==> config.mk <==
export PLATFORM = asap7
export DESIGN_NAME = booth_csa_mul32_flat
export DESIGN_NICKNAME = d
export VERILOG_FILES = /design/src/rtl/booth_csa_mul32_if.sv /design/src/rtl/booth_csa_mul32.sv /design/src/flat_wrapper.sv
export SDC_FILE = /design/constraint.sdc
export NUM_CORES = 1
export LEC_CHECK = 0
export BUFFER_PORTS_ARGS = -buffer_cell BUFx2_ASAP7_75t_R
export CORE_UTILIZATION = 60
export CORNER = TC
export DETAILED_ROUTE_END_ITERATION = 12
export HOLD_SLACK_MARGIN = 5.0
export PLACE_DENSITY = 0.82
export SKIP_LAST_GASP = 1
export SYNTH_ARGS = -nofsm -noshare
export SYNTH_HDL_FRONTEND = slang
export SYNTH_SLANG_ARGS = --single-unit
==> constraint.sdc <==
# times in ps, capacitances in fF
create_clock -name clk -period 780 [get_ports clk]
set_input_delay 117 -clock clk [delete_from_list [all_inputs] [get_ports clk]]
set_output_delay 117 -clock clk [all_outputs]
set_load 5 [all_outputs]
==> src/rtl/booth_csa_mul32_if.sv <==
// Operand/result bundle between the MUL issue stage and booth_csa_mul32.
// The master presents operands; the slave (the multiplier) returns carry-save vectors.
interface booth_csa_mul32_if;
  logic        in_valid;
  logic        in_ready;
  logic [31:0] op_a;
  logic [31:0] op_b;
  logic        is_signed;
  logic        out_valid;
  logic [63:0] sum_vec;
  logic [63:0] carry_vec;

  modport master (
    output in_valid, op_a, op_b, is_signed,
    input  in_ready, out_valid, sum_vec, carry_vec
  );

  modport slave (
    input  in_valid, op_a, op_b, is_signed,
    output in_ready, out_valid, sum_vec, carry_vec
  );
endinterface

==> src/rtl/booth_csa_mul32.sv <==
// Iterative radix-4 Booth 32x32 multiplier, one digit per cycle, accumulating in carry-save form.
// sum_vec + carry_vec equals the 64-bit product; final carry resolution happens downstream.
module booth_csa_mul32 (
  input  logic                 clk,
  input  logic                 reset,
  booth_csa_mul32_if.slave     bus
);
  typedef enum logic [1:0] {IDLE = 2'd0, RUN = 2'd1, DONE = 2'd2} state_t;

  state_t      state_q, state_d;
  logic [4:0]  cnt_q, cnt_d;
  logic [33:0] a_q, a_d;
  logic [34:0] b_q, b_d;
  logic [63:0] s_q, s_d, c_q, c_d;
  logic [63:0] sum_q, sum_d, carry_q, carry_d;

  logic        accept;
  logic [2:0]  digit;
  logic        neg, one, two;
  logic [63:0] a_sext, pp_mag, pp_shift, pp;

  assign bus.in_ready  = (state_q == IDLE) || (state_q == DONE);
  assign bus.out_valid = (state_q == DONE);
  assign bus.sum_vec   = sum_q;
  assign bus.carry_vec = carry_q;
  assign accept        = bus.in_valid && bus.in_ready;

  // b_q carries the implicit zero below bit 0, so digit k sits at b_q[2k+2:2k]
  assign digit    = b_q[{cnt_q, 1'b0} +: 3];
  assign one      = (digit == 3'b001) || (digit == 3'b010) ||
                    (digit == 3'b101) || (digit == 3'b110);
  assign two      = (digit == 3'b011) || (digit == 3'b100);
  assign neg      = digit[2] && (digit != 3'b111);
  assign a_sext   = {{30{a_q[33]}}, a_q};
  assign pp_mag   = two ? (a_sext << 1) : (one ? a_sext : 64'd0);
  assign pp_shift = pp_mag << {cnt_q, 1'b0};
  assign pp       = neg ? ~pp_shift : pp_shift;

  always_comb begin
    state_d = state_q;
    cnt_d   = cnt_q;
    a_d     = a_q;
    b_d     = b_q;
    s_d     = s_q;
    c_d     = c_q;
    sum_d   = sum_q;
    carry_d = carry_q;

    case (state_q)
      IDLE, DONE: begin
        state_d = IDLE;
        if (accept) begin
          state_d = RUN;
          cnt_d   = 5'd0;
          s_d     = 64'd0;
          c_d     = 64'd0;
          a_d     = bus.is_signed ? {{2{bus.op_a[31]}}, bus.op_a} : {2'b00, bus.op_a};
          b_d     = bus.is_signed ? {{2{bus.op_b[31]}}, bus.op_b, 1'b0}
                                  : {2'b00, bus.op_b, 1'b0};
        end
      end
      RUN: begin
        // The +1 completing the two's-complement negate rides in the free carry LSB
        s_d   = s_q ^ c_q ^ pp;
        c_d   = (((s_q & c_q) | (s_q & pp) | (c_q & pp)) << 1) | {63'd0, neg};
        cnt_d = cnt_q + 5'd1;
        if (cnt_q == 5'd16) begin
          state_d = DONE;
          sum_d   = s_d;
          carry_d = c_d;
        end
      end
      default: state_d = IDLE;
    endcase
  end

  always_ff @(posedge clk or negedge reset) begin
    if (!reset) begin
      state_q <= IDLE;
      cnt_q   <= 5'd0;
      a_q     <= 34'd0;
      b_q     <= 35'd0;
      s_q     <= 64'd0;
      c_q     <= 64'd0;
      sum_q   <= 64'd0;
      carry_q <= 64'd0;
    end else begin
      state_q <= state_d;
      cnt_q   <= cnt_d;
      a_q     <= a_d;
      b_q     <= b_d;
      s_q     <= s_d;
      c_q     <= c_d;
      sum_q   <= sum_d;
      carry_q <= carry_d;
    end
  end
endmodule

==> src/flat_wrapper.sv <==
// flat-port wrapper written by rule: the top's interface ports become plain ports
module booth_csa_mul32_flat 
  (clk, reset, bus_in_valid, bus_op_a, bus_op_b, bus_is_signed, bus_in_ready, bus_out_valid, bus_sum_vec, bus_carry_vec);
  booth_csa_mul32_if bus_i ();
  input  logic clk;
  input  logic reset;
  input wire logic [$bits(bus_i.in_valid)-1:0] bus_in_valid;
  input wire logic [$bits(bus_i.op_a)-1:0] bus_op_a;
  input wire logic [$bits(bus_i.op_b)-1:0] bus_op_b;
  input wire logic [$bits(bus_i.is_signed)-1:0] bus_is_signed;
  output wire logic [$bits(bus_i.in_ready)-1:0] bus_in_ready;
  output wire logic [$bits(bus_i.out_valid)-1:0] bus_out_valid;
  output wire logic [$bits(bus_i.sum_vec)-1:0] bus_sum_vec;
  output wire logic [$bits(bus_i.carry_vec)-1:0] bus_carry_vec;
  assign bus_i.in_valid = bus_in_valid;
  assign bus_i.op_a = bus_op_a;
  assign bus_i.op_b = bus_op_b;
  assign bus_i.is_signed = bus_is_signed;
  assign bus_in_ready = bus_i.in_ready;
  assign bus_out_valid = bus_i.out_valid;
  assign bus_sum_vec = bus_i.sum_vec;
  assign bus_carry_vec = bus_i.carry_vec;
  booth_csa_mul32 u_core (.clk(clk), .reset(reset), .bus(bus_i));
endmodule
==> asap7_excerpts/config.mk <==
# Excerpt of asap7/config.mk
# A value set with ?= is a default, which the design's own settings replace.
export DONT_USE_CELLS          = *x1p*_ASAP7* *xp*_ASAP7*
export DONT_USE_CELLS          += SDF* ICG*
export PLACE_DENSITY ?= 0.60
export MIN_ROUTING_LAYER       ?= M2
export MIN_CLK_ROUTING_LAYER   ?= M4
export MAX_ROUTING_LAYER       ?= M7
==> asap7_excerpts/tech.lef <==
# Excerpt of asap7/lef/asap7_tech_1x_201209.lef
LAYER M1
  TYPE ROUTING ;
  DIRECTION VERTICAL ;
  PITCH 0.036 ;
  WIDTH 0.018 ;
END M1
LAYER M2
  TYPE ROUTING ;
  DIRECTION HORIZONTAL ;
  WIDTH 0.018 ;
  PITCH 0.045 0.036 ;
END M2
LAYER M3
  TYPE ROUTING ;
  DIRECTION VERTICAL ;
  PITCH 0.036 ;
  WIDTH 0.018 ;
END M3
LAYER M4
  TYPE ROUTING ;
  DIRECTION HORIZONTAL ;
  PITCH 0.048 ;
  WIDTH 0.024 ;
END M4
LAYER M5
  TYPE ROUTING ;
  DIRECTION VERTICAL ;
  PITCH 0.048 ;
  WIDTH 0.024 ;
END M5
LAYER M6
  TYPE ROUTING ;
  DIRECTION HORIZONTAL ;
  PITCH 0.064 ;
  WIDTH 0.032 ;
END M6
LAYER M7
  TYPE ROUTING ;
  DIRECTION VERTICAL ;
  PITCH 0.064 ;
  WIDTH 0.032 ;
  TYPE ROUTING ;
  DIRECTION VERTICAL ;
END M7
# Excerpt of asap7/lef/asap7sc7p5t_28_R_1x_220121a.lef
SITE asap7sc7p5t
  CLASS CORE ;
  SIZE 0.054 BY 0.270 ;
END asap7sc7p5t
==> asap7_excerpts/setRC.tcl <==
# Excerpt of asap7/setRC.tcl
# Resistance in kohm and capacitance in fF, per um of wire. Final timing uses extracted values instead.
set_layer_rc -layer M2 -resistance 4.62311E-02 -capacitance 1.84542E-01
set_layer_rc -layer M3 -resistance 3.63251E-02 -capacitance 1.53955E-01
set_layer_rc -layer M4 -resistance 2.03083E-02 -capacitance 1.89434E-01
set_layer_rc -layer M5 -resistance 1.93005E-02 -capacitance 1.71593E-01
set_layer_rc -layer M6 -resistance 1.18619E-02 -capacitance 1.76146E-01
set_layer_rc -layer M7 -resistance 1.25311E-02 -capacitance 1.47030E-01
set_wire_rc -signal -resistance 3.23151E-02 -capacitance 1.73323E-01
set_wire_rc -clock -resistance 5.13971E-02 -capacitance 1.44549E-01
==> asap7_excerpts/cells.lib <==
/* An excerpt, not the whole library; the values are those that the flow read. It holds, for a
   selection of cell families, the type with the most total area after synthesis of the first run.
   Some cells of the worst setup path after layout of the first run are included. Delay tables are
   given for some arcs of that path, cut to the rows and columns near its slews and loads. Where
   several tables fit an arc's edges, the slowest sets its delay; tables that set no delay on this
   path are left out. Further tables are examples, with their first few index points only. Units and
   nominal conditions, the same in each file, are given once. Everything else is left out. */
/* asap7/lib/NLDM/asap7sc7p5t_AO_RVT_TT_nldm_211120.lib.gz */
library (asap7sc7p5t_AO_RVT_TT_nldm_211120) {
  delay_model : table_lookup;
  capacitive_load_unit (1,ff);
  leakage_power_unit : "1pW";
  time_unit : "1ps";
  voltage_unit : "1V";
  input_threshold_pct_fall : 50;
  input_threshold_pct_rise : 50;
  nom_temperature : 25;
  nom_voltage : 0.7;
  output_threshold_pct_fall : 50;
  output_threshold_pct_rise : 50;
  slew_lower_threshold_pct_fall : 10;
  slew_lower_threshold_pct_rise : 10;
  slew_upper_threshold_pct_fall : 90;
  slew_upper_threshold_pct_rise : 90;
  operating_conditions (PVT_0P7V_25C) {
    process : 1;
    temperature : 25;
    voltage : 0.7;
  }
  lu_table_template (delay_template_7x7_x1) {
    variable_1 : input_net_transition;
    variable_2 : total_output_net_capacitance;
  }
  cell (AO21x1_ASAP7_75t_R) {
    area : 0.08748;
    leakage_power () {
      value : 121.333;
    }
    pin (Y) {
      direction : output;
      function : "(A1 * A2) + (B)";
      max_capacitance : 46.08;
    }
    pin (A1) {
      direction : input;
      capacitance : 0.556025;
      rise_capacitance : 0.556025;
      fall_capacitance : 0.547479;
    }
    pin (A2) {
      direction : input;
      capacitance : 0.57002;
      rise_capacitance : 0.57002;
      fall_capacitance : 0.56961;
    }
    pin (B) {
      direction : input;
      capacitance : 0.570737;
      rise_capacitance : 0.56451;
      fall_capacitance : 0.570737;
    }
  }
  cell (AOI211x1_ASAP7_75t_R) {
    area : 0.17496;
    pin (Y) {
      direction : output;
      function : "(!A1 * !B * !C) + (!A2 * !B * !C)";
      max_capacitance : 46.08;
      timing () {
        related_pin : "A2";
        timing_sense : negative_unate;
        timing_type : combinational;
        cell_fall (delay_template_7x7_x1) {
          index_1 ("10, 20");
          index_2 ("0.72, 1.44, 2.88");
          values ( \
            "16.3811, 20.6297, 28.9657", \
            "19.4833, 23.7347, 32.1728" \
          );
        }
      }
    }
    pin (A1) {
      direction : input;
      capacitance : 0.821352;
      rise_capacitance : 0.813361;
      fall_capacitance : 0.821352;
    }
    pin (A2) {
      direction : input;
      capacitance : 0.905058;
      rise_capacitance : 0.889274;
      fall_capacitance : 0.905058;
    }
    pin (B) {
      direction : input;
      capacitance : 0.880672;
      rise_capacitance : 0.866963;
      fall_capacitance : 0.880672;
    }
    pin (C) {
      direction : input;
      capacitance : 0.96419;
      rise_capacitance : 0.96419;
      fall_capacitance : 0.96351;
    }
  }
}
/* asap7/lib/NLDM/asap7sc7p5t_INVBUF_RVT_TT_nldm_220122.lib.gz */
library (asap7sc7p5t_INVBUF_RVT_TT_nldm_211120) {
  lu_table_template (delay_template_7x7_x1) {
    variable_1 : input_net_transition;
    variable_2 : total_output_net_capacitance;
  }
  cell (BUFx3_ASAP7_75t_R) {
    area : 0.08748;
    pin (Y) {
      direction : output;
      function : "A";
      max_capacitance : 92.16;
      timing () {
        related_pin : "A";
        timing_sense : positive_unate;
        timing_type : combinational;
        cell_fall (delay_template_7x7_x1) {
          index_1 ("20, 40");
          index_2 ("23.04, 46.08");
          values ( \
            "47.1618, 72.2073", \
            "53.6814, 78.6843" \
          );
        }
      }
    }
    pin (A) {
      direction : input;
      capacitance : 0.62959;
      rise_capacitance : 0.62959;
      fall_capacitance : 0.629566;
    }
  }
  cell (INVx1_ASAP7_75t_R) {
    area : 0.04374;
    leakage_power () {
      value : 51.1588;
    }
    pin (Y) {
      direction : output;
      function : "!A";
      max_capacitance : 46.08;
    }
    pin (A) {
      direction : input;
      capacitance : 0.619928;
      rise_capacitance : 0.619928;
      fall_capacitance : 0.619647;
    }
  }
}
/* asap7/lib/NLDM/asap7sc7p5t_OA_RVT_TT_nldm_211120.lib.gz */
library (asap7sc7p5t_OA_RVT_TT_nldm_211120) {
  lu_table_template (delay_template_7x7_x1) {
    variable_1 : input_net_transition;
    variable_2 : total_output_net_capacitance;
  }
  cell (OA21x2_ASAP7_75t_R) {
    area : 0.10206;
    pin (Y) {
      direction : output;
      function : "(A1 * B) + (A2 * B)";
      max_capacitance : 92.16;
      timing () {
        related_pin : "A2";
        timing_sense : positive_unate;
        timing_type : combinational;
        cell_fall (delay_template_7x7_x1) {
          index_1 ("80, 160");
          index_2 ("1.44, 2.88, 5.76");
          values ( \
            "42.9291, 46.6267, 52.5942", \
            "55.0393, 59.0121, 65.3016" \
          );
        }
      }
    }
    pin (A1) {
      direction : input;
      capacitance : 0.554684;
      rise_capacitance : 0.547145;
      fall_capacitance : 0.554684;
    }
    pin (A2) {
      direction : input;
      capacitance : 0.584891;
      rise_capacitance : 0.583924;
      fall_capacitance : 0.584891;
    }
    pin (B) {
      direction : input;
      capacitance : 0.572654;
      rise_capacitance : 0.572654;
      fall_capacitance : 0.565111;
    }
  }
}
/* asap7/lib/NLDM/asap7sc7p5t_SEQ_RVT_TT_nldm_220123.lib */
library (asap7sc7p5t_SEQ_RVT_TT_nldm_220123) {
  lu_table_template (delay_template_7x7) {
    variable_1 : input_net_transition;
    variable_2 : total_output_net_capacitance;
  }
  power_lut_template (passive_power_template_7x1) {
    variable_1 : input_transition_time;
  }
  cell (DFFASRHQNx1_ASAP7_75t_R) {
    area : 0.37908;
    leakage_power () {
      value : 288.555;
    }
    pin (QN) {
      direction : output;
      function : "IQN";
      max_capacitance : 46.08;
      timing () {
        related_pin : "CLK";
        timing_sense : non_unate;
        timing_type : rising_edge;
        cell_fall (delay_template_7x7) {
          index_1 ("5, 10, 20");
          index_2 ("0.72, 1.44, 2.88");
          values ( \
            "52.3163, 58.133, 67.2161", \
            "54.0278, 59.8579, 68.9454", \
            "57.3852, 63.2169, 72.3062" \
          );
        }
      }
    }
    pin (CLK) {
      direction : input;
      capacitance : 0.462899;
      rise_capacitance : 0.462899;
      fall_capacitance : 0.461096;
      internal_power () {
        when : "(!D * !RESETN * !SETN * !QN)";
        rise_power (passive_power_template_7x1) {
          index_1 ("5, 10");
          values ( \
            "0.267014, 0.264108" \
          );
        }
      }
    }
    pin (D) {
      direction : input;
      capacitance : 0.561679;
      rise_capacitance : 0.561679;
      fall_capacitance : 0.558755;
    }
    pin (RESETN) {
      direction : input;
      capacitance : 0.73979;
      rise_capacitance : 0.73979;
      fall_capacitance : 0.737324;
    }
    pin (SETN) {
      direction : input;
      capacitance : 1.07945;
      rise_capacitance : 1.07724;
      fall_capacitance : 1.07945;
    }
    ff (IQN,IQNN) {
      clear : "!SETN";
      clocked_on : "CLK";
      next_state : "!D";
      preset : "!RESETN";
    }
  }
}
/* asap7/lib/NLDM/asap7sc7p5t_SIMPLE_RVT_TT_nldm_211120.lib.gz */
library (asap7sc7p5t_SIMPLE_RVT_TT_nldm_211120) {
  lu_table_template (delay_template_7x7_x1) {
    variable_1 : input_net_transition;
    variable_2 : total_output_net_capacitance;
  }
  cell (FAx1_ASAP7_75t_R) {
    area : 0.20412;
    pin (CON) {
      direction : output;
      function : "(!A * !B) + (!A * !CI) + (!B * !CI)";
      max_capacitance : 46.08;
      timing () {
        related_pin : "CI";
        timing_sense : negative_unate;
        timing_type : combinational;
        when : "(!A * B)";
        cell_rise (delay_template_7x7_x1) {
          index_1 ("10, 20, 40");
          index_2 ("0.72, 1.44, 2.88, 5.76");
          values ( \
            "20.0723, 25.8776, 37.3081, 60.1437", \
            "23.0903, 28.9828, 40.3977, 63.193", \
            "29.4827, 35.5839, 47.0042, 69.6555" \
          );
        }
      }
    }
    pin (SN) {
      direction : output;
      function : "(A * B * !CI) + (A * !B * CI) + (!A * B * CI) + (!A * !B * !CI)";
      max_capacitance : 46.08;
    }
    pin (A) {
      direction : input;
      capacitance : 1.82696;
      rise_capacitance : 1.82329;
      fall_capacitance : 1.82696;
    }
    pin (B) {
      direction : input;
      capacitance : 1.99671;
      rise_capacitance : 1.99586;
      fall_capacitance : 1.99671;
    }
    pin (CI) {
      direction : input;
      capacitance : 1.49446;
      rise_capacitance : 1.4923;
      fall_capacitance : 1.49446;
    }
  }
  cell (NAND2x1_ASAP7_75t_R) {
    area : 0.08748;
    pin (Y) {
      direction : output;
      function : "(!A) + (!B)";
      max_capacitance : 46.08;
      timing () {
        related_pin : "B";
        timing_sense : negative_unate;
        timing_type : combinational;
        cell_rise (delay_template_7x7_x1) {
          index_1 ("80, 160, 320");
          index_2 ("0.72, 1.44");
          values ( \
            "24.1527, 30.6965", \
            "33.4962, 42.2914", \
            "47.5216, 58.9688" \
          );
        }
      }
    }
    pin (A) {
      direction : input;
      capacitance : 0.990183;
      rise_capacitance : 0.990183;
      fall_capacitance : 0.953971;
    }
    pin (B) {
      direction : input;
      capacitance : 0.990331;
      rise_capacitance : 0.988843;
      fall_capacitance : 0.990331;
    }
  }
}
## Word-level counts from Yosys, hierarchy flattened

Cells that the tools add are included.

- Register bits after elaboration: 332
- Bits of input ports: 68
- Output and inout bits: 130
- Word-level logic and storage cells: 58

- Add/sub/neg operators: 1
- Eq/ne operators: 12
- Shifts and indexed selects: 2
- Muxes and demuxes: 13
- Bitwise logic cells: 9
- Reductions and logical operators: 13

Operators by type and width:

| kind | count |
|---|---|
| 2-to-1 mux 64 bit | 4 |
| case mux 64 bit (2 select lines) | 2 |
| AND 63 bit | 3 |
| XOR 64 bit | 2 |
| bitwise OR 63 bit | 2 |
| NOT 64 bit | 1 |
| bitwise OR 64 x 1 -> 64 bit | 1 |
| left shift 64 x 6 -> 64 bit | 1 |
| 2-to-1 mux 35 bit | 1 |
| indexed part select 35 x 7 -> 3 bit | 1 |
| 2-to-1 mux 34 bit | 1 |
| case mux 5 bit (2 select lines) | 1 |
| == test 3 bit, second input constant | 3 |
| == test 3 x 2 -> 1 bit, second input constant | 2 |
| AND reduction 2 bit | 3 |
| adder 5 x 1 -> 5 bit, second input constant | 1 |
| == test 5 bit, second input constant | 1 |
| logical OR 1 bit | 5 |
| 2-to-1 mux 5 bit | 1 |
| inequality test 2 x 1 -> 1 bit, second input constant | 2 |
| case mux 2 bit (2 select lines) | 1 |
| == test 3 x 1 -> 1 bit, second input constant | 1 |
| inequality test 3 bit, second input constant | 1 |
| == test 2 x 1 -> 1 bit, second input constant | 1 |
| other kinds (7) | 8 |

## Logic depth before layout (Yosys ltp)

Gate-level depths: netlist of the first run.

- Word-level depth: 15
- Mapped depth: 20
- Mapped depth without buffers: 15

## Worst setup path after synthesis of the first run

OpenSTA, ideal clock, no wires.

- Path kind: register -> register
- Start: register u_core.cnt_q[0]
- End: register u_core.sum_q[34] (netlist: u_core.bus.sum_vec[34])
- Setup time: 19.0 ps
- Arrival: 634.3 ps
- Data required time: 761.0 ps
- Slack: 126.7 ps
- Stages on the path, launching flop included: 18
- Buffers on the path: 2
- Clock period less this slack: 653.3 ps
- Cells stage by stage: DFFASRHQNx1 INVx1 BUFx4f OA211x2 OA33x2 NAND2x1 AND5x1 BUFx3 OR5x1 OAI21x1 AO222x2 AO221x1 AO32x1 AO21x1 XOR2x2 FAx1 NAND2x1 OA21x2

- Longest elaborated chain between the ends: 11
- Elaborated cells on any way between the ends: 21
- Those cells by class: eq/ne: 8; shift: 2; mux: 3; bitwise: 2; reduce/logical: 6

RTL lines:

| item | line | source |
|---|---|---|
| from (decl) | booth_csa_mul32.sv:11 | `logic [4:0] cnt_q, cnt_d;` |
| from (signal assigned) | booth_csa_mul32.sv:89 | `cnt_q <= cnt_d;` |
| indexed part select 35 x 7 -> 3 bit | booth_csa_mul32.sv:29 | `assign digit = b_q[{cnt_q, 1'b0} +: 3];` |
| == test 3 x 1 -> 1 bit / == test 3 x 2 -> 1 bit (equally long branches) | booth_csa_mul32.sv:30 | `assign one = (digit == 3'b001) \|\| (digit == 3'b010) \|\|` |
| logical OR 1 bit (2 in a row) | booth_csa_mul32.sv:30 |  |
| logical OR 1 bit | booth_csa_mul32.sv:31 | `(digit == 3'b101) \|\| (digit == 3'b110);` |
| 2-to-1 mux 64 bit (2 in a row) | booth_csa_mul32.sv:35 | `assign pp_mag = two ? (a_sext << 1) : (one ? a_sext : 64'd0);` |
| left shift 64 x 6 -> 64 bit | booth_csa_mul32.sv:36 | `assign pp_shift = pp_mag << {cnt_q, 1'b0};` |
| NOT 64 bit | booth_csa_mul32.sv:37 | `assign pp = neg ? ~pp_shift : pp_shift;` |
| 2-to-1 mux 64 bit | booth_csa_mul32.sv:37 |  |
| XOR 64 bit | booth_csa_mul32.sv:64 | `s_d = s_q ^ c_q ^ pp;` |
| to (signal assigned) | booth_csa_mul32.sv:94 | `sum_q <= sum_d;` |
| to (decl) | booth_csa_mul32.sv:15 | `logic [63:0] sum_q, sum_d, carry_q, carry_d;` |

Several ways; a longest one is shown, not always the timed one.
A chain may end at the register's enable or synchronous reset.

## Worst setup path after layout of the first run

- Start: register u_core.cnt_q[1]
- End: register u_core.sum_q[39] (netlist: u_core.bus.sum_vec[39])

The elaborated chain is that of the path after synthesis.

## The excerpt's cells in the synthesized netlist of the first run

Cells by type:

| cell | count | area (sq um) |
|---|---|---|
| DFFASRHQNx1 | 329 | 124.717 |
| AO21x1 | 157 | 13.734 |
| INVx1 | 314 | 13.734 |
| FAx1 | 63 | 12.860 |
| NAND2x1 | 139 | 12.160 |
| OA21x2 | 118 | 12.043 |
| AOI211x1 | 11 | 1.925 |
| BUFx3 | 10 | 0.875 |
| types not in the excerpt (38) | 918 | 104.961 |
| total | 2059 | 297.009 |

## Cell delays on the worst setup path of the routed design of the first run

With extracted wires. A load is pins plus wire; the timer also models wire resistance, so a delay can differ from the table's value at that load.

- Path kind: register -> register
- Launch clock arrival: 90.4 ps

Arcs:

| cell | arc | edge in and out | input wire delay (ps) | slew at the input (ps) | fanout | load (fF) | cell delay (ps) | output arrival (ps) |
|---|---|---|---|---|---|---|---|---|
| DFFASRHQNx1 | CLK->QN | rise->fall | 0.0 | 16.5 | 3 | 2.17 | 66.6 | 157.0 |
| BUFx3 | A->Y | fall->fall | 0.2 | 33.7 | 38 | 30.19 | 54.8 | 212.0 |
| NAND2x1 | B->Y | fall->rise | 7.9 | 83.5 | 1 | 0.67 | 24.1 | 244.0 |
| OA21x2 | B->Y | rise->rise | 0.1 | 25.5 | 1 | 1.54 | 26.5 | 270.6 |
| AOI211x1 | A2->Y | rise->fall | 0.2 | 15.0 | 3 | 2.44 | 27.9 | 298.8 |
| OR3x1 | B->Y | fall->fall | 0.1 | 50.9 | 4 | 3.54 | 49.0 | 347.9 |
| AOI21x1 | A2->Y | fall->rise | 0.8 | 32.7 | 2 | 1.34 | 19.3 | 368.0 |
| BUFx3 | A->Y | rise->rise | 0.1 | 22.1 | 27 | 26.18 | 51.4 | 419.5 |
| AOI22x1 | B1->Y | rise->fall | 1.4 | 88.1 | 13 | 11.65 | 58.9 | 479.8 |
| OA21x2 | A2->Y | fall->fall | 2.7 | 90.8 | 2 | 1.19 | 43.9 | 526.4 |
| AO222x2 | B1->Y | fall->fall | 0.1 | 13.1 | 4 | 4.91 | 52.1 | 578.5 |
| OA211x2 | A2->Y | fall->fall | 1.1 | 31.3 | 1 | 0.72 | 37.6 | 617.2 |
| OR2x2 | B->Y | fall->fall | 0.1 | 15.7 | 1 | 0.64 | 24.0 | 641.3 |
| OA22x2 | B2->Y | fall->fall | 0.0 | 9.6 | 1 | 2.36 | 29.5 | 670.9 |
| XNOR2x1 | B->Y | fall->fall | 0.5 | 15.8 | 1 | 2.35 | 26.3 | 697.6 |
| FAx1 | CI->CON | fall->rise | 0.6 | 32.9 | 2 | 2.68 | 43.0 | 741.2 |
| FAx1 | CON->SN | rise->fall | 0.0 | 66.7 | 2 | 2.24 | 33.4 | 774.5 |
| NAND2x1 | A->Y | fall->rise | 0.1 | 70.3 | 1 | 0.73 | 27.3 | 802.0 |
| OA21x2 | B->Y | rise->rise | 0.1 | 36.5 | 1 | 0.67 | 26.6 | 828.6 |

- Arrival: 828.7 ps
- Data required time: 849.3 ps
- Slack: 20.6 ps

==> qor_table.md, run 1 <==
| Item | This run | Unit |
|:---|:---|:---|
| Minimum clock period after layout | 759.4 | ps |
| Number of storage elements in the synthesis netlist | 329 | - |
| Top-level port count | 198 | - |
| Crit path max-delay cell type | FAx1 | - |
| Launch instance of the worst register-to-register path | u_core.cnt_q[1] | - |
| Fraction of final layout cells sized beyond drive strength 1 | 26.19 | % |
| Largest fanout on the critical path | 38 | - |
| Die width | 24.25 | um |
| Violation count after the first detailed-routing iteration | 868 | - |
| Final-report hold violation count | 0 | - |
| Placed cell areas | 320.9 | um2 |
| Hold crit path type | in2async | - |
| Cell area after synthesis | 297.0 | um2 |
| Endpoints failing setup | 0 | - |
| Root buffer selected by CTS | BUFx8 | - |
| Syn_area_per_cell | 0.1442 | um2 |
| Number of clock buffers inserted by TritonCTS | 19 | - |
| F_max | 1.317 | GHz |
| Number of slew-limit violations in the final report | 42 | - |
| CTS tree | done | - |
| Data arrival, critical path | 829 | ps |
| Share of synthesized flip-flops with an asynchronous set or reset | 100.0 | % |
| DRT antenna net count | 0 | - |
| Worst-Margin Slew | 369.1 | ps |
| Average wire per standard cell | 2.572 | um |
| Timing startpoint of the critical path | u_core.cnt_q[1] | - |
| Layout Nets | 2597 | - |
| Dominant register cell in the synthesized netlist | DFFASRHQNx1 | - |
| # diodes | 0 | - |
| Die area | 588.0 | um2 |
| Most frequent cells in the layout | DFFASRHQNx1, TIEHIx1, INVx1 | - |
| Detailed-route DRC error count | 0 | - |
| # port buffers | 197 | - |
| Setup skew after layout | 10.52 | ps |
| Max Buffers Root-to-Sink | 3 | - |
| Number of instances resized during post-cts repair | 0 | - |
| Stage delay of the slowest cell on the critical path | 76 | ps |
| Remaining Overflow, GRT | 0 | - |
| Remaining max-slew budget at the tightest pin | -15.35 | % |
| Portion of the clock cycle consumed by the worst path in the final layout | 97.36 | % |
| Most frequent cell on the critical path | OA21x2 | - |
| Pre-CTS WS | 41.23 | ps |
| Dpl hpwl | 4966 | um |
| Clock transition at path regs | 17 | ps |
| Initial standard-cell utilization of the core | 60.44 | % |
| Pin count of the biggest net entering global routing | 124 | - |
| Number of buffers added to fix hold violations after cts | 0 | - |
| Kind of critical path | reg2reg | - |
| Violations in the final reports | slew limit | - |
| Global Route Usage Sum | 13.73 | % |
| Synth cell types | 46 | - |
| Critical path capture point type | register | - |
| First-pass iteration count of the detailed router | 4 | - |
| Wire length of the first global-routing pass | 10510 | um |
| Yosys warns | 1 | - |
| Number of buffers inserted by post-CTS setup repair | 0 | - |
| Row count | 82 | - |
| Clock latency on the worst-skew pair | 92 | ps |
| Die boundary height | 24.25 | um |
| Outcome | complete, but fails checks | - |
| Area of the core region | 491.4 | um2 |
| Total non-filler cell area in the finished layout | 328.4 | um2 |
| Synth-to-layout area growth | 10.57 | % |
| Detail-routed via count per cell | 8.256 | - |
| Number of H-tree levels | 1 | - |
| RSZ-0062 raised after global routing | false | - |
| Global placer's final weighted congestion | 0.6529 | - |
| Routed wire length | 6794 | um |
| Total Negative Setup Slacks | 0 | ps |
| Post-synthesis instance total | 2059 | - |
| Total number of vias | 21810 | - |
| Max-cap violation count | 0 | - |
| Critical path cell sequence | BUFx3 > NAND2x1 > OA21x2 > AOI211x1 > OR3x1 > AOI21x1 > BUFx3 > AOI22x1 > OA21x2 > AO222x2 > OA211x2 > OR2x2 > OA22x2 > XNOR2x1 > FAx1 > NAND2x1 > OA21x2 | - |
| Proportion of synthesized chip area in sequential cells | 41.99 | % |
| Via count of the first global-routing pass | 19120 | - |
| Slack of the critical path | 20.58 | ps |
| Critical path launch point type | register | - |
| Worst endpoint required time | 849 | ps |
| Sink Count | 329 | - |
-- critical path, delay by kind of cell (launching register included) --
family / cells / cell delay, ps
AOI/OAI and AO/OA: 9 / 322
and+or+nand+nor: 4 / 124
buffers and inverters: 2 / 106
adders and majority gates: 1 / 76
DFF: 1 / 67
xor gates and xnor gates: 1 / 26
-- cells by family after synthesis --
logic type	synth area share, %
xor gates and xnor gates	3.593
and+or+nand+nor	13.76
DFF	41.99
buffers and inverters	9.165
other	0.01473
adders and majority gates	4.330
AOI/OAI and AO/OA	27.14
-- synth_stat cells (23+ instances only) --
| library cell | n | area (um2) |
|---|---|---|
| OA211x2 | 56 | 6.532 |
| DFFASRHQNx1 | 329 | 124.7 |
| AO21x1 | 157 | 13.73 |
| FAx1 | 63 | 12.86 |
| XNOR2x2 | 32 | 5.132 |
| BUFx2 | 153 | 11.15 |
| AND4x1 | 31 | 3.164 |
| AND3x1 | 80 | 6.998 |
| AND2x2 | 87 | 7.611 |
| NAND2x1 | 139 | 12.16 |
| AO32x1 | 61 | 7.115 |
| INVx1 | 314 | 13.73 |
| AOI22x1 | 24 | 3.499 |
| OAI22x1 | 90 | 13.12 |
| AO221x1 | 34 | 4.957 |
| XOR2x2 | 28 | 4.491 |
| OA21x2 | 118 | 12.04 |
| NOR2x1 | 35 | 3.062 |
| OR3x1 | 23 | 2.012 |
-- path summary, 6_finish.rpt --
| check | depth (start not counted) | slack [ps] | endpoint |
|---|---|---|---|
| worst max-delay path | 17 | 21 | u_core.bus.sum_vec[39] |
| worst min-delay path | 1 | 35 | u_core.bus.carry_vec[46] |
| worst max register to register | 17 | 21 | u_core.bus.sum_vec[39] |
| worst min register to register | 1 | 57 | u_core.s_q[59] |
| max in group asynchronous | 2 | 506 | u_core.a_q[0] |
| min in group clk | 2 | 44 | u_core.b_q[1] |
-- metal layers --
metal | global-route usage, % | vias to the layer above | wire (um) | share of wire (%)
M3 | 28.51 | 2061 | 3450 | 51
M4 | 2.707 | 190 | 992 | 15
M6 | 0.01062 | 4 | 4 | 0.059
M1 | - | 7477 | - | -
M5 | 2.454 | 10 | 189 | 2.8
M2 | 33.60 | 12070 | 2143 | 32
M7 | 0.2382 | - | 13 | 0.19
-- final cells by class --
| class | count | area, um2 |
|---|---|---|
| well taps | 164 | 4.782 |
| multi-input cells | 1242 | 145.0 |
| fillers | 2418 | 163.0 |
| tie cells | 329 | 14.39 |
| clock buffers | 23 | 6.386 |
| clock inverters | 10 | 1.123 |
| inverters | 314 | 13.78 |
| repair buffers | 231 | 18.20 |
| flip-flops and latches | 329 | 124.7 |
-- through the flow --
step / hold WS, ps / cells / utilization [%]
floorplan: 55.83 / 2387 / -
global placement: 56.91 / 2609 / 65.31
detailed placement: 57.17 / 2609 / 65.31
CTS: 42.84 / 2642 / 66.84
global route: 40.52 / 2642 / 66.84
finish: 35.41 / 2642 / 66.84
-- sequential cells by signal, indices dropped and copies added, names as in the netlist --
name	cells
u_core.bus.carry_vec	64
u_core.cnt_q	5
u_core.s_q	64
u_core.a_q	33
u_core.b_q	33
u_core.c_q	64
u_core.state_q	2
u_core.bus.sum_vec	64
Power of run 1 is left out: the tool's default activity adds up to more than one toggle a clock period on the data nets, which glitch-free logic cannot reach.
==> run 2: changes to the inputs <==
- CORE_UTILIZATION: 60 -> 55
- PLACE_DENSITY: 0.82 -> 0.79
- clock period: 780 -> 660 ps (I/O delays scaled with it)
==> qor_table.md, run 2 (synthesis gave the netlist of run 1 again) <==
| Item | This run | Unit | vs previous |
|:---|:---|:---|:---|
| Outcome | complete, but fails checks | - |  |
| Violations in the final reports | slew limit, setup timing | - |  |
| Critical path launch point type | register | - |  |
| Portion of the clock cycle consumed by the worst path in the final layout | 102.8 | % | +5.5 points |
| F_max | 1.474 | GHz | +12% |
| Slack of the critical path | -18.57 | ps | -39.14 ps |
| Remaining max-slew budget at the tightest pin | -4.221 | % | +11 points |
| Die width | 25.24 | um | +4.1% |
| Remaining Overflow, GRT | 0 | - | unchanged |
| Worst endpoint required time | 722 | ps | -127 ps |
| Post-route insts no fill | 2842 | - | +7.6% |
| Total Negative Setup Slacks | -195.4 | ps | -195.4 ps |
| Average wire per standard cell | 2.527 | um | -1.7% |
| Area of the core region | 531.7 | um2 | +8.2% |
| Global placer's final weighted congestion | 0.6686 | - | +2.4% |
| Global Route Usage Sum | 13.11 | % | -0.63 points |
| Top-level port count | 198 | - | unchanged |
| Data arrival, critical path | 741 | ps | -88 ps |
| Worst reg2reg setup slack | -19 | ps | -39 ps |
| RSZ-0062 raised after global routing | true | - |  |
| Minimum clock period after layout | 678.6 | ps | -80.86 ps |
| Sink Count | 329 | - | unchanged |
| Violation count after the first detailed-routing iteration | 858 | - | -1.2% |
| Root buffer selected by CTS | BUFx8 | - |  |
| Number of clock buffers inserted by TritonCTS | 20 | - | +1 |
| Critical path cell sequence | BUFx6f > BUFx6f > NAND2x1 > OA211x2 > OA33x2 > AND2x2 > AND4x2 > BUFx6f > OR5x1 > AO32x1 > BUFx3 > OAI21x1 > OA22x2 > BUFx3 > NOR2x1 > OA22x2 > XNOR2x1 > FAx1 > BUFx3 > BUFx3 > OAI22x1 | - |  |
| Placed instance count | 2725 | - | +4.4% |
| Routed wire length | 7183 | um | +5.7% |
| Critical path capture point type | register | - |  |
| Final-layout worst hold slack | 13.39 | ps | -22.02 ps |
| Layout Nets | 2789 | - | +7.4% |
| Multi-input combinational cell area | 145.5 | um2 | +0.34% |
| Clock latency on the worst-skew pair | 94 | ps | +2 ps |
| Family with the most delay on the worst path | compound AO/OA/AOI/OAI gates | - |  |
| Worst path bufs/invs | 7 | - | +5 |
| Most frequent cells in the layout | DFFASRHQNx1, TIEHIx1, INVx1 | - |  |
| Clock transition at path regs | 16 | ps | about the same |
| Total number of vias | 22830 | - | +4.6% |
| DRT antenna net count | 0 | - | unchanged |
| Die area | 637.0 | um2 | +8.3% |
| Number of slew-limit violations in the final report | 27 | - | -36% |
| Endpoints failing setup | 34 | - | +34 |
| # port buffers | 197 | - | unchanged |
| Area occupied by registers | 124.7 | um2 | unchanged |
| Placed cell areas | 332.2 | um2 | +3.5% |
| Fraction of final layout cells sized beyond drive strength 1 | 32.19 | % | +6.0 points |
| CTS tree | done | - |  |
| Largest fanout on the critical path | 10 | - | -74% |
| Setup skew after layout | 10.70 | ps | +0.1808 ps |
| Worst-Margin Slew | 333.5 | ps | -35.62 ps |
| Number of filler instances in the final layout | 2546 | - | +5.3% |
| Pin count of the biggest net entering global routing | 102 | - | -18% |
| Number of H-tree levels | 1 | - | unchanged |
| Detailed-route DRC error count | 0 | - | unchanged |
| First-pass iteration count of the detailed router | 4 | - | unchanged |
| Number of buffers added to fix hold violations after cts | 0 | - | unchanged |
| Max-cap violation count | 0 | - | unchanged |
| Die boundary height | 25.24 | um | +4.1% |
| Crit path max-delay cell type | DFFASRHQNx1 | - |  |
| Row count | 85 | - | +3.7% |
| Stage delay of the slowest cell on the critical path | 59 | ps | -17 ps |
| Detail-routed via count per cell | 8.032 | - | -2.7% |
| Dpl hpwl | 5198 | um | +4.7% |
| Hold crit path type | in2async | - |  |
| Via count of the first global-routing pass | 19960 | - | +4.4% |
| Most frequent cell on the critical path | BUFx3 | - |  |
| Kind of critical path | reg2reg | - |  |
| Wire length of the first global-routing pass | 10950 | um | +4.1% |
| # diodes | 0 | - | unchanged |
| Initial standard-cell utilization of the core | 55.86 | % | -4.6 points |
| Synth-to-layout area growth | 17.44 | % |  |
| Total non-filler cell area in the finished layout | 348.8 | um2 | +6.2% |
| Final-report hold violation count | 0 | - | unchanged |
| Max Buffers Root-to-Sink | 3 | - | unchanged |
==> run 2: cell types whose count changed in the layout (fill, tap and decap cells not counted), moves of 5 or more <==
| cell | delta |
|---|---|
| AO22x2 | +5 |
| BUFx6f | +22 |
| AO22x1 | -5 |
| BUFx3 | +159 |
==> run 2: area by class of cell <==
cell class,instances,area share [%]
flip-flops and latches,329,35.76
multi-input cells,1242,41.73
clock inverters,9,0.2801
tie cells,329,4.126
repair buffers,422,10.71
well taps,170,1.421
inverters,314,3.954
clock buffers,27,2.027
==> run 2: metrics by stage <==
stage               utilization [%]  setup WS, ps
floorplan                         -         6.701
global placement              62.48        -7.940
detailed placement            62.48        -13.74
CTS                           64.52        -4.038
global route                  65.61        -26.52
finish                        65.61        -18.57
==> run 2: final timing paths <==
path / start / end / cells past startpoint
max: u_core.cnt_q[1] / u_core.s_q[39] / 21
min: reset / u_core.b_q[17] / 1
max in group asynchronous: reset / u_core.bus.sum_vec[45] / 2
min in group clk: bus_op_b[28] / u_core.b_q[29] / 2
min reg2reg: u_core.s_q[51] / u_core.s_q[51] / 1
max reg2reg: u_core.cnt_q[1] / u_core.s_q[39] / 21
==> run 2: metal layers <==
| metal | wire [um] | vias up | GRT usage, % | share of wire [%] |
|---|---|---|---|---|
| M7 | 0 | - | 0 | 0 |
| M6 | 2 | 0 | 0 | 0.028 |
| M5 | 227 | 4 | 2.508 | 3.2 |
| M4 | 1034 | 239 | 3.059 | 14 |
| M3 | 3636 | 2215 | 27.20 | 51 |
| M2 | 2281 | 12500 | 31.40 | 32 |
| M1 | - | 7866 | - | - |
==> run 2: worst register-to-register path, stage by stage, from the launching register on <==
cell	delay, ps
DFFASRHQNx1	59
BUFx6f	25
BUFx6f	23
NAND2x1	10
OA211x2	37
OA33x2	49
AND2x2	28
AND4x2	25
BUFx6f	24
OR5x1	53
AO32x1	44
BUFx3	25
OAI21x1	12
OA22x2	30
BUFx3	20
NOR2x1	8
OA22x2	37
XNOR2x1	28
FAx1	57
BUFx3	27
BUFx3	18
OAI22x1	11
==> run 2: what timing repair did <==
item | 4_1_cts | 5_1_grt
setup buffers | 25 | 51
gates cloned | 2 | 2
pin swaps | 19 | 45
endpoints found under the setup margin | 30 | 74
gates resized for setup | 10 | 23
Power of run 2 is left out for the same reason.
